$ cat src/rtl/decoder_n_scan.sv
// decoder_n_scan: registered N-bit binary-to-one-hot decoder with enable,
// load strobe and an autonomous scan mode that walks the one-hot output
// through all 2^N lines, holding each line for DWELL cycles.
module decoder_n_scan #(
    parameter int N     = 2,
    parameter int DWELL = 4
) (
    input  logic              clk,
    input  logic              rst_n,
    input  logic              en,
    input  logic              mode,
    input  logic              load,
    input  logic [N-1:0]      a,
    output logic [2**N-1:0]   y,
    output logic [N-1:0]      idx,
    output logic              wrap
);

    localparam int W  = 2**N;
    localparam int CW = (DWELL > 1) ? $clog2(DWELL) : 1;
    localparam logic [CW-1:0] CNT_LAST = CW'(DWELL - 1);
    localparam logic [N-1:0]  IDX_LAST = '1;
    localparam logic [W-1:0]  LINE0    = W'(1);

    typedef enum logic [1:0] {IDLE, DIRECT, SCAN} state_t;

    state_t        state, state_n;
    logic [CW-1:0] cnt, cnt_n;
    logic [N-1:0]  idx_n;
    logic          wrap_n;
    logic [W-1:0]  y_n;

    // Next-state logic; priority is !en > load > mode change > dwell step.
    // Outputs are computed from the next state so y/idx/wrap appear one
    // cycle after the inputs that caused them.
    always_comb begin
        state_n = state;
        idx_n   = idx;
        cnt_n   = cnt;
        wrap_n  = 1'b0;
        case (state)
            IDLE: begin
                if (en) begin
                    if (mode) begin
                        state_n = SCAN;
                        cnt_n   = '0;
                        if (load) idx_n = a;
                    end else if (load) begin
                        state_n = DIRECT;
                        idx_n   = a;
                    end
                end
            end
            DIRECT: begin
                if (!en) begin
                    state_n = IDLE;
                end else begin
                    if (load) idx_n = a;
                    if (mode) begin
                        state_n = SCAN;
                        cnt_n   = '0;
                    end
                end
            end
            SCAN: begin
                if (!en) begin
                    // counter and index freeze; counter restarts on re-entry
                    state_n = IDLE;
                end else if (load) begin
                    // a load pre-empts any dwell step due this cycle
                    idx_n = a;
                    cnt_n = '0;
                    if (!mode) state_n = DIRECT;
                end else if (!mode) begin
                    state_n = DIRECT;
                end else if (cnt == CNT_LAST) begin
                    cnt_n  = '0;
                    idx_n  = idx + N'(1);
                    wrap_n = (idx == IDX_LAST);
                end else begin
                    cnt_n = cnt + CW'(1);
                end
            end
            default: state_n = IDLE;
        endcase
        y_n = (state_n == IDLE) ? '0 : (LINE0 << idx_n);
    end

    // State, counter and all outputs registered; async active-low clear.
    always_ff @(posedge clk or negedge rst_n) begin
        if (!rst_n) begin
            state <= IDLE;
            cnt   <= '0;
            idx   <= '0;
            y     <= '0;
            wrap  <= 1'b0;
        end else begin
            state <= state_n;
            cnt   <= cnt_n;
            idx   <= idx_n;
            y     <= y_n;
            wrap  <= wrap_n;
        end
    end

endmodule

$ cat config.mk
export PLATFORM = asap7
export DESIGN_NAME = decoder_n_scan
export DESIGN_NICKNAME = d
export VERILOG_FILES = /design/src/rtl/decoder_n_scan.sv
export SDC_FILE = /design/constraint.sdc
export NUM_CORES = 1
export LEC_CHECK = 0
export ABC_AREA = 0
export BUFFER_PORTS_ARGS = -buffer_cell BUFx2_ASAP7_75t_R
export CAP_MARGIN = 20
export CORE_UTILIZATION = 49
export CORNER = TC
export CTS_CLUSTER_DIAMETER = 5
export CTS_CLUSTER_SIZE = 30
export DETAILED_ROUTE_END_ITERATION = 7
export PLACE_DENSITY = 0.76
export SLEW_MARGIN = 20
export SYNTH_ARGS = -nofsm -noshare
export SYNTH_HDL_FRONTEND = slang
export SYNTH_SLANG_ARGS = --single-unit
$ cat constraint.sdc
# times in ps, capacitances in fF
create_clock -name clk -period 250 [get_ports clk]
set_input_delay 50 -clock clk [delete_from_list [all_inputs] [get_ports clk]]
set_output_delay 50 -clock clk [all_outputs]
set_load 0.5 [all_outputs]
After elaboration in Yosys (flattened, before gate mapping). Index checks and enable logic that the tools add are counted.

$add $sub $neg: 2. Eq/ne operators: 8. Shift operators: 1. Muxes and demuxes: 28. Reduce and logical (&&, ||, !) cells: 5.

Operators with widths (number): 2-bit 2-to-1 mux (19); 2-bit case mux with 2 select lines (2); 2-bit equality test, second input constant (3); 2-bit case mux with 3 select lines (1); 1-bit 2-to-1 mux (5); 5-bit AND reduction (1); 2-bit by 1-bit adder with 2-bit output, second input constant (2); 2-bit zero test (2); 4-bit 2-to-1 mux (1); 2-bit by 1-bit inequality test with 1-bit output, second input constant (2); 1-bit by 2-bit << shifter with 4-bit output, first input constant (1); 3-bit inequality test, second input constant (1); 2-bit by 1-bit equality test with 1-bit output, second input constant (1); 2-bit inequality test, second input constant (1); 2-bit nonzero test (1); 2-bit OR reduction (1).

Flip-flop bits (word level): 11. Input bits: 7. Output and inout bits: 7. Word-level logic and storage cells: 49.

Longest topological paths before layout. Gate-level depths: netlist (run 1).

Depth after elaboration: 8. Mapped depth: 5. Depth with buffers taken out: 4.

Worst setup path before layout (run 1). OpenSTA, ideal clock, no wires.

Kind: reg2reg. Start: reg state[1]. End: reg y[2]. Setup time: 21.8 ps. Data arrival time: 219.8 ps. Required time: 228.2 ps. Path slack: 8.4 ps. Cell stages (with the launch flop): 5. Path buffers: 0. Clock period less this slack: 241.6 ps. Cells stage by stage: DFFASRHQNx1 -> INVx1 -> AND5x1 -> AO211x2 -> AND4x2.

Word-level cells in the longest chain between the ends: 6. Elaborated cells on any way between the ends: 16. Classes of those cells: eq/ne: 2; shift: 1; mux: 10; reduce/logical: 3.

Ends and longest elaborated chain: from (decl) (RTL line 27) `state_t state, state_n;`; from (signal assigned) (RTL line 98) `state <= state_n;`; 2-bit 2-to-1 mux (RTL line 48) `end else if (load) begin`; 2-bit 2-to-1 mux (RTL line 44) `if (mode) begin`; 2-bit 2-to-1 mux (RTL line 43) `if (en) begin`; 2-bit case mux with 3 select lines (RTL line 41) `case (state)`; 2-bit zero test (RTL line 86) `y_n = (state_n == IDLE) ? '0 : (LINE0 << idx_n);`; 4-bit 2-to-1 mux (*) (RTL line 86); via y_n[2] (RTL line 31) `logic [W-1:0] y_n;`; to (signal assigned) (RTL line 101) `y <= y_n;`; to (decl) (RTL line 14) `output logic [2**N-1:0] y,`.

Mark *: on every way through the listed nets, which the timed path passes. The rest lies on a longest branch. A chain may end at the register's enable or synchronous reset.

Worst setup path after layout (run 1).
Start: reg cnt[1]. End: reg y[2].

Word-level cells in the longest chain between the ends: 8.

Ends and longest elaborated chain: from (decl) (RTL line 28) `logic [CW-1:0] cnt, cnt_n;`; from (signal assigned) (RTL line 99) `cnt <= cnt_n;`; 2-bit equality test (RTL line 76) `end else if (cnt == CNT_LAST) begin`; 2-bit 2-to-1 mux (RTL line 76); 2-bit 2-to-1 mux (RTL line 74) `end else if (!mode) begin`; 2-bit 2-to-1 mux (RTL line 69) `end else if (load) begin`; 2-bit 2-to-1 mux (RTL line 66) `if (!en) begin`; 2-bit case mux with 2 select lines (RTL line 41); 1-bit by 2-bit << shifter with 4-bit output (RTL line 86); 4-bit 2-to-1 mux (RTL line 86); via y_n[2] (RTL line 31).

The timed path passes the listed nets, and every way through them passes these cells.

==> results by group, run 1 <==
Clock network
  • Worst skew pair latency: 41 ps
  • Worst-path clk slew: 23 ps
  • Root Buffer: BUFx2
  • Hold buffers post-CTS: 0
  • H-tree depth: 1
  • CTS Buffer Depth: 2
  • CTS tree: done
  • Post-CTS setup buffer count: 0
  • Number of CTS-inserted buffers: 3
  • # clock sinks: 11
  • Post-CTS Resized: 0

Power and ir drop
  • Peak supply drop: slightly below 0.004 V
  • Power density over cell area: 10,110 mW/mm^2
  • Lkg Pwr: 8.287 nW

Worst setup path
  • Worst path arrival time: roughly 260 ps
  • R2r endpoint: y[2]
  • Crit-path slowest cell: DFFASRHQNx1
  • Crit path buf inv count: 0
  • Crit Path Class: register to register
  • CP peak stage delay: 76 ps
  • Critical path, cell by cell: OR2x2 > OR4x2 > AOI221x1 > AND4x2
  • Reg2Reg Depth: 4
  • Critical Path End Type: register
  • Max FO, Critical Path: 4
  • Top delay family on crit path: simple AND/OR/NAND/NOR gates
  • WP data required: 277 ps
  • R2r startpoint: cnt[1]
  • R2R Setup Slk: roughly 17 ps
  • Startpoint Class: register

Timing
  • Setup_tns: 0 ps
  • Fmax: 4288 MHz
  • Slew headroom: 0.8274
  • RSZ-0062 raised after global routing: no
  • Finish-stage setup viols: 0
  • Final Hold Fails: 0
  • Worst slew pin tran: 55.24 ps
  • Slew Limit Fails: 0
  • Final Cycle Share: 0.9328
  • Fin crit period: 233.2 ps
  • Layout Skew: 3.518 ps

Route
  • Residual DRC: 0
  • Initial drt markers: 8
  • Antenna Violating Nets Remaining: 0
  • DR pass1 iterations: 2
  • Routed length on M4: between 15 and 20 um
  • Via-to-Cell Ratio: 5.839
  • Overall routed net length: 182 um
  • M3 WL: 88 um
  • Vias post-DR: 800
  • Post-DR wirelength/cell: 1.328 um
  • M2 WL: 69 um

Floorplan
  • Initial Utilization: 0.5256
  • Die footprint: about 43 sq um
  • IO Pins: 14
  • Num rows: 16
  • Die width: 6.557 um
  • Die H: 6.557 um
  • CORE AREA: around 19 sq um

Place
  • Dpl hpwl: 147.2 um
  • GPL Wtd Cong: 0.4668
  • Count of buffers inserted at the top-level ports: 13

GRT
  • Largest net degree at the start of global routing: 12
  • GRT Residual Overflow: 0
  • Global-route wire length before repair: 305 um
  • Gr usage total: 0.05662
  • GR peak layer: M2
  • M3 Use GR: 0.1109
  • Vias in the first global route: around 710
  • M2 Usage GRT: 0.1223
  • M4 usage: 0.01782

Run
  • Total of max-cap violations: 0

Yosys
  • Post-synthesis simple-gate area fraction: 0.2765
  • #FFs+latches synth: 11
  • Warnings from Yosys: 1
  • Mapped Area: 10.18 sq um
  • Dominant cells by area after synthesis: DFFASRHQNx1 (41%), INVx1 (6.4%), NAND2x1 (6.0%)
  • Area fraction of the dominant cell type after synthesis: 0.4097
  • Adder-Cell Fraction of Synth Area: 0
  • XOR/XNOR share of the synthesized area: 0
  • Synth area leader: DFFASRHQNx1
  • Synthesized instance count: 76
  • Seq/Total Area, Yosys: 0.4097
  • Post-synthesis compound-gate area fraction: 0.2163
  • Mean Syn Cell Area: 0.1339 sq um
  • Post-synth cell types: 25
  • Largest family of logic cells by synthesized area: simple AND/OR/NAND/NOR gates

Hold path
  • Min-Delay Path Class: input pin to asynchronous set/reset pin

Final layout
  • Area growth from synthesis to layout: 28.36%
  • NumNets Final: 113
  • End-of-flow core utilization: 0.6747
  • Share of cells above drive strength 1: 0.3238
  • # diodes: 0
  • Fillers: 113

Run status
  • Status: complete, no violations
[sequential cells by signal, summed over array words and instances (netlist names)]
signal	flops
wrap	1
cnt	2
state	2
y	4
idx	2
[stage by stage]
| step | cells | setup WS, ps | instance area [sq um] | hold slack, ps | power [mW] |
|---|---|---|---|---|---|
| finish | 137 | 16.81 | 13.06 | 4.372 | 0.1321 |
| global route | 137 | 11.52 | 13.06 | 4.706 | 0.1367 |
| CTS | 137 | 17.76 | 13.06 | 4.679 | 0.1324 |
| detailed placement | 133 | 16.98 | 12.64 | 54.55 | 0.08585 |
| global placement | 133 | 20.72 | 12.64 | 54.46 | 0.08525 |
| floorplan | 86 | 8.382 | 10.61 | 28.84 | 0.07492 |
[cells in the final DEF, fill, tap and decap left out, types with 3 or more instances in the layout]
cell type and instances:
AND2x2 3, AND3x1 3, AND4x1 5, BUFx2 16
BUFx3 5, DFFASRHQNx1 11, INVx1 15, NAND2x1 7
NOR2x1 5, OA21x2 3, TIEHIx1 11
[where the power goes]
group | switching, mW | leakage, nW | total [mW] | internal, mW
combinational | 0.0192 | 6.08 | 0.0365 | 0.0172
sequential | 0.00590 | 1.69 | 0.0482 | 0.0423
clock | 0.0185 | 0.512 | 0.0475 | 0.0290
total | 0.0436 | 8.29 | 0.132 | 0.0885
[cell families after synthesis]
group           Yosys count
flops                    11
buf+inv                  18
compound gates           16
simple gates             30
other cells               1
[layer usage]
metal	part of all wire	vias up
M1	-	309
M2	0.38	434
M3	0.48	53
M4	0.099	4
M5	0.027	0
M6	0	0
M7	0	-
[synthesized netlist by cell type (all sizes together)]
master / instances
OAI22: 1
INV: 15
AND2: 3
OR2: 1
OR5: 1
OR3: 2
AND3: 3
AO221: 2
AND4: 6
TIEHI: 1
AND5: 1
OR4: 1
AOI21: 2
AOI221: 2
OA21: 3
BUF: 3
DFFASRHQN: 11
NAND2: 7
AO211: 1
AOI211: 1
AO21: 2
OA211: 2
NOR2: 5
[worst reg2reg max path, stage delays in order, from the launching register on]
cell and delay (ps):
DFFASRHQNx1 76, OR2x2 32, OR4x2 47, AOI221x1 25, AND4x2 39
[worst max-delay path by stage]
stage | startpoint | endpoint | slack [ps] | cells past startpoint
2_1_floorplan | state[1] | y[2] | 8 | 4
3_3_place_gp | cnt[1] | y[2] | 21 | 4
4_1_cts | cnt[1] | y[0] | 18 | 4
3_5_place_dp | cnt[1] | y[2] | 17 | 4
6_report | cnt[1] | y[2] | 17 | 4
5_1_grt | cnt[1] | y[2] | 12 | 4
[cell type report]
type / count / area [sq um] / share of cell area
Timing Repair Buffer: 18 / 1.385 / 0.1060
Sequential cell: 11 / 4.170 / 0.3192
Inverter: 15 / 0.6561 / 0.05022
Clock buffer: 4 / 0.4228 / 0.03237
Multi-Input combinational cell: 46 / 5.016 / 0.3839
Tap cell: 32 / 0.9331 / 0.07143
Tie cell: 11 / 0.4811 / 0.03683
No activity file was read; power rests on OpenSTA's default activity.
==> run 2: changes to the inputs <==
- PLACE_DENSITY: 0.76 -> 0.73
- SKIP_CTS_REPAIR_TIMING: unset -> 1
==> run 2 against run 1 <==
  * Highest routed layer unchanged
  * Worst hold slack better by 1.4 ps
  * Non-clock buffer count stayed put
  * Register-to-register slack lost 2 ps
  * Clock power shrank 30%
  * Sequential cell count unchanged
  * Combinational power about the same
  * Critical path type unchanged
  * Sequential share of layout area increased by 0.32 points
  * Sequential power barely moved
  * Routed wire length shrank 1.6%
==> results by group, run 2 (synthesized netlist as in run 1, its figures left out) <==
Timing
  • Slew Limit Fails: 0
  • Setup_tns: 0 ps
  • Fmax: about 4200 MHz
  • Finish-stage setup viols: 0
  • Layout Skew: 2.237 ps
  • Final Cycle Share: 0.9413
  • RSZ-0062 raised after global routing: no
  • Worst slew pin tran: approximately 54 ps
  • Final Hold Fails: 0
  • Slew headroom: 0.8303
  • Fin crit period: 235.3 ps

Power and ir drop
  • Tot Pwr: between 0.1 and 0.15 mW
  • Power density over cell area: between 9000 and 10,000 mW/mm^2
  • Peak supply drop: 0.002587 V
  • Lkg Pwr: 8.048 nW

Final layout
  • Share of cells above drive strength 1: 0.3238
  • Area growth from synthesis to layout: 27.08%
  • Fillers: ~120
  • Commonest non-fill, non-tap cell in the layout: BUFx2
  • Largest Register: y
  • Max FFs per register: 4
  • Layout Cells excl Fill: 137
  • Final Cell Area: 12.93 sq um
  • NumNets Final: ~110
  • # diodes: 0
  • Most frequent cells in the layout: BUFx2 (17), INVx1 (15), DFFASRHQNx1 (11), TIEHIx1 (11), NAND2x1 (7)

Place
  • Dpl cell area: 12.64 sq um
  • Dpl hpwl: 146 um
  • GPL Wtd Cong: 0.4694
  • Placed cells: roughly 130
  • Count of buffers inserted at the top-level ports: 13

Clock network
  • CTS Buffer Depth: 2
  • Root Buffer: BUFx2
  • # clock sinks: 11
  • Worst skew pair latency: 40 ps
  • Worst-path clk slew: 20 ps
  • H-tree depth: 1
  • Number of CTS-inserted buffers: 3
  • CTS tree: done

Worst setup path
  • Startpoint Class: register
  • Critical Path End Type: register
  • R2r endpoint: y[2]
  • Reg2Reg Depth: 4
  • R2R Setup Slk: 15 ps
  • Crit Path Class: register to register
  • R2r startpoint: cnt[1]
  • Max FO, Critical Path: 4
  • WP data required: 273 ps
  • Worst path arrival time: 259 ps

Route
  • Antenna Violating Nets Remaining: 0
  • Vias post-DR: between 700 and 800
  • M2 WL: about 70 um
  • Residual DRC: 0
  • DR pass1 iterations: 2
  • Overall routed net length: 179 um
  • Via-to-Cell Ratio: ~5.6
  • M3 WL: 86 um
  • Routed length on M4: 14 um
  • Initial drt markers: 16
  • Post-DR wirelength/cell: 1.307 um

Floorplan
  • Die footprint: 42.99 sq um
  • Num rows: 16
  • Die width: around 6.6 um
  • Initial Utilization: 0.5256
  • Die H: 6.557 um
  • CORE AREA: 19.36 sq um
  • IO Pins: 14

GRT
  • Largest net degree at the start of global routing: 12
  • Vias in the first global route: 738
  • Global-route wire length before repair: 307 um
  • GRT Residual Overflow: 0
  • Gr usage total: 0.05854

Run
  • Total of max-cap violations: 0

Hold path
  • Min-Delay Path Class: input pin to asynchronous set/reset pin

Run status
  • Status: complete, no violations
==> run 2: cell count changes in the layout (fill, tap and decap cells not counted) <==
cell,delta
BUFx10,-1
BUFx2,+1
==> run 2: stage by stage <==
step	hold slack, ps	setup WS [ps]	utilization
6_report	5.754	14.67	0.6679
5_1_grt	5.406	5.359	0.6679
4_1_cts	6.290	14.00	0.6679
3_5_place_dp	54.61	16.60	0.6529
3_3_place_gp	54.41	19.00	0.6529
2_1_floorplan	28.84	8.382	-
==> run 2: metal layers <==
layer,up-vias,part of all wire,global-route usage
M1,309,-,-
M2,409,0.39,0.1179
M3,37,0.48,0.1124
M4,7,0.078,0.02079
M5,0,0.045,0.03753
M6,0,0,0
M7,-,0,0
==> run 2: report_power, final <==
part	switching [mW]	internal, mW
registers	0.00605	0.0423
clock network	0.0172	0.0162
logic	0.0193	0.0172
total	0.0425	0.0757
==> run 2: worst max-delay path, stage by stage, from the launching register on <==
cell	delay [ps]
DFFASRHQNx1	75
OR2x2	32
OR4x2	47
AOI221x1	25
AND4x2	38
==> run 2: how the worst max path moves through the flow <==
stage / start / to / slack (ps) / depth (start not counted)
floorplan: state[1] / y[2] / 8 / 4
detailed placement: cnt[1] / y[2] / 17 / 4
global route: state[1] / y[2] / 5 / 5
global placement: state[1] / y[2] / 19 / 5
CTS: cnt[1] / y[2] / 14 / 4
finish: cnt[1] / y[2] / 15 / 4
==> run 2: cell type report <==
type / count / area, sq um / area share
Timing Repair Buffer: 18 / 1.385 / 0.1071
Inverter: 15 / 0.6561 / 0.05073
Sequential cell: 11 / 4.170 / 0.3224
Tie cell: 11 / 0.4811 / 0.03720
Multi-Input combinational cell: 46 / 5.016 / 0.3878
Clock buffer: 4 / 0.2916 / 0.02255
Tap cell: 32 / 0.9331 / 0.07215
==> run 3: changes to the inputs <==
- CORE_UTILIZATION: 49 -> 50
- PLACE_DENSITY: 0.73 -> 0.72
- clock period: 250 -> 230 ps (I/O delays scaled with it)
==> run 3 against run 2 <==
  * Core utilization is 4.1 points higher
  * Sequential share of layout area fell by 1.9 points
  * Critical path depth is the same
  * Critical path type unchanged
==> results by group, run 3 (synthesized netlist as in run 1, its figures left out) <==
Clock network
  • Root Buffer: BUFx2
  • # clock sinks: 11
  • Number of CTS-inserted buffers: 3
  • Worst-path clk slew: ~21 ps
  • CTS Buffer Depth: 2
  • CTS tree: done
  • Worst skew pair latency: between 40 and 50 ps
  • H-tree depth: 1

Route
  • Post-DR wirelength/cell: 1.292 um
  • Antenna Violating Nets Remaining: 0
  • DR pass1 iterations: 2
  • Overall routed net length: roughly 190 um
  • Initial drt markers: 8
  • Vias post-DR: 803
  • Residual DRC: 0
  • Via-to-Cell Ratio: 5.576

Place
  • Dpl hpwl: 152.4 um
  • Count of buffers inserted at the top-level ports: 13
  • Dpl cell area: 13.27 sq um
  • GPL Wtd Cong: between 0.4 and 0.5
  • Placed cells: around 140

Timing
  • RSZ-0062 raised after global routing: yes
  • Finish-stage setup viols: 0
  • Layout Skew: 2.525 ps
  • Fin crit period: 228.2 ps
  • Final Hold Fails: 0
  • Fmax: between 4000 and 5000 MHz
  • Slew headroom: 0.8117
  • Setup_tns: 0 ps
  • Worst slew pin tran: 60.25 ps
  • Final Cycle Share: 0.9922
  • Slew Limit Fails: 0

Power and ir drop
  • Sequential Power Share: 0.387
  • Lkg Pwr: 9.073 nW
  • Sw Ratio: 0.3559
  • Switching power total: 0.04757 mW
  • Clk pwr share: 0.272
  • Peak supply drop: around 0.003 V
  • Internal power: roughly 0.086 mW
  • Power density over cell area: 9741 mW/mm^2
  • Logic pwr share: 0.341

Final layout
  • Share of cells above drive strength 1: 0.3839
  • NumNets Final: 120
  • Final Cell Area: roughly 14 sq um
  • Largest Register: y
  • Area growth from synthesis to layout: 34.81%
  • # diodes: 0
  • Fillers: 116
  • Layout Cells excl Fill: 144
  • Max FFs per register: 4
  • Commonest non-fill, non-tap cell in the layout: BUFx2
  • Most frequent cells in the layout: BUFx2 (18), INVx1 (14), DFFASRHQNx1 (11), TIEHIx1 (11), BUFx3 (11)

GRT
  • Global-route wire length before repair: 330 um
  • GRT Residual Overflow: 0
  • Gr usage total: 0.06229
  • Vias in the first global route: 802
  • Largest net degree at the start of global routing: 12

Worst setup path
  • Startpoint Class: register
  • Critical Path End Type: register
  • Reg2Reg Depth: 4
  • R2r endpoint: y[2]
  • Crit Path Class: register to register
  • Worst setup endpoint: y[2]
  • Worst path arrival time: 251 ps
  • R2R Setup Slk: approximately 1.8 ps
  • WP data required: 253 ps
  • R2r startpoint: cnt[1]
  • Max FO, Critical Path: 3
  • Critical path origin: cnt[1]

Floorplan
  • Die footprint: 42.39 sq um
  • Die width: 6.511 um
  • Initial Utilization: 0.5256
  • IO Pins: 14
  • Num rows: 16
  • CORE AREA: 19.36 sq um
  • Die H: 6.511 um

Run
  • Total of max-cap violations: 0

Run status
  • Status: complete, no violations

Hold path
  • Min-Delay Path Class: input pin to asynchronous set/reset pin
-- run 3: cell types whose count changed in the layout (fill, tap and decap cells not counted), sizes merged --
cell  before  now
BUF       22   29
-- run 3: worst min path at each step --
stage / slack, ps / from / end
floorplan: 25 / rst_n / cnt[0]
CTS: 0.9 / rst_n / idx[1]
global route: 15 / rst_n / cnt[0]
global placement: 50 / rst_n / idx[1]
finish: 17 / rst_n / cnt[0]
detailed placement: 50 / rst_n / idx[1]
-- run 3: per-stage QoR --
step | power, mW | hold slack (ps) | util | setup WS [ps]
after floorplan | 0.08172 | 24.84 | - | 0.8183
after global placement | 0.09740 | 49.94 | 0.6852 | 3.773
after detailed placement | 0.09773 | 50.06 | 0.6852 | 2.818
after CTS | 0.1339 | 0.8592 | 0.7003 | 1.155
after global routing | 0.1407 | 14.97 | 0.7086 | -2.014
final | 0.1337 | 17.20 | 0.7086 | 1.787
-- run 3: layout make-up --
class,count,area (sq um),area share
inverter,15,0.6707,0.04888
clock buffer,4,0.2916,0.02125
multi-input combinational,46,5.190,0.3783
sequential,11,4.170,0.3039
tap,32,0.9331,0.06801
tie,11,0.4811,0.03507
timing repair buffer,25,1.983,0.1445
-- run 3: critical path, cell delays in order, from the launching register on --
cell and delay [ps]:
DFFASRHQNx1 72, OR2x2 31, OR4x2 44, AOI221x1 25, AND4x2 39
-- run 3: power groups by stage --
| stage | Clock [mW] | Sequential [mW] | Combinational, mW |
|---|---|---|---|
| 5_1_grt | 0.0405 | 0.0521 | 0.0481 |
| 3_5_place_dp | 0 | 0.0528 | 0.0449 |
| 4_1_cts | 0.0371 | 0.0518 | 0.0451 |
| 6_report | 0.0364 | 0.0517 | 0.0456 |
| 3_3_place_gp | 0 | 0.0528 | 0.0446 |
| 2_1_floorplan | 0 | 0.0529 | 0.0288 |
-- run 3: layer usage --
metal | vias up | share of wire | routed length [um] | global-route usage
M4 | 6 | 0.086 | 16 | 0.01700
M2 | 437 | 0.38 | 70 | 0.1311
M7 | - | 0 | 0 | 0
M3 | 37 | 0.49 | 92 | 0.1231
M1 | 323 | - | - | -
M5 | 0 | 0.038 | 7 | 0.03484
M6 | 0 | 0 | 0 | 0
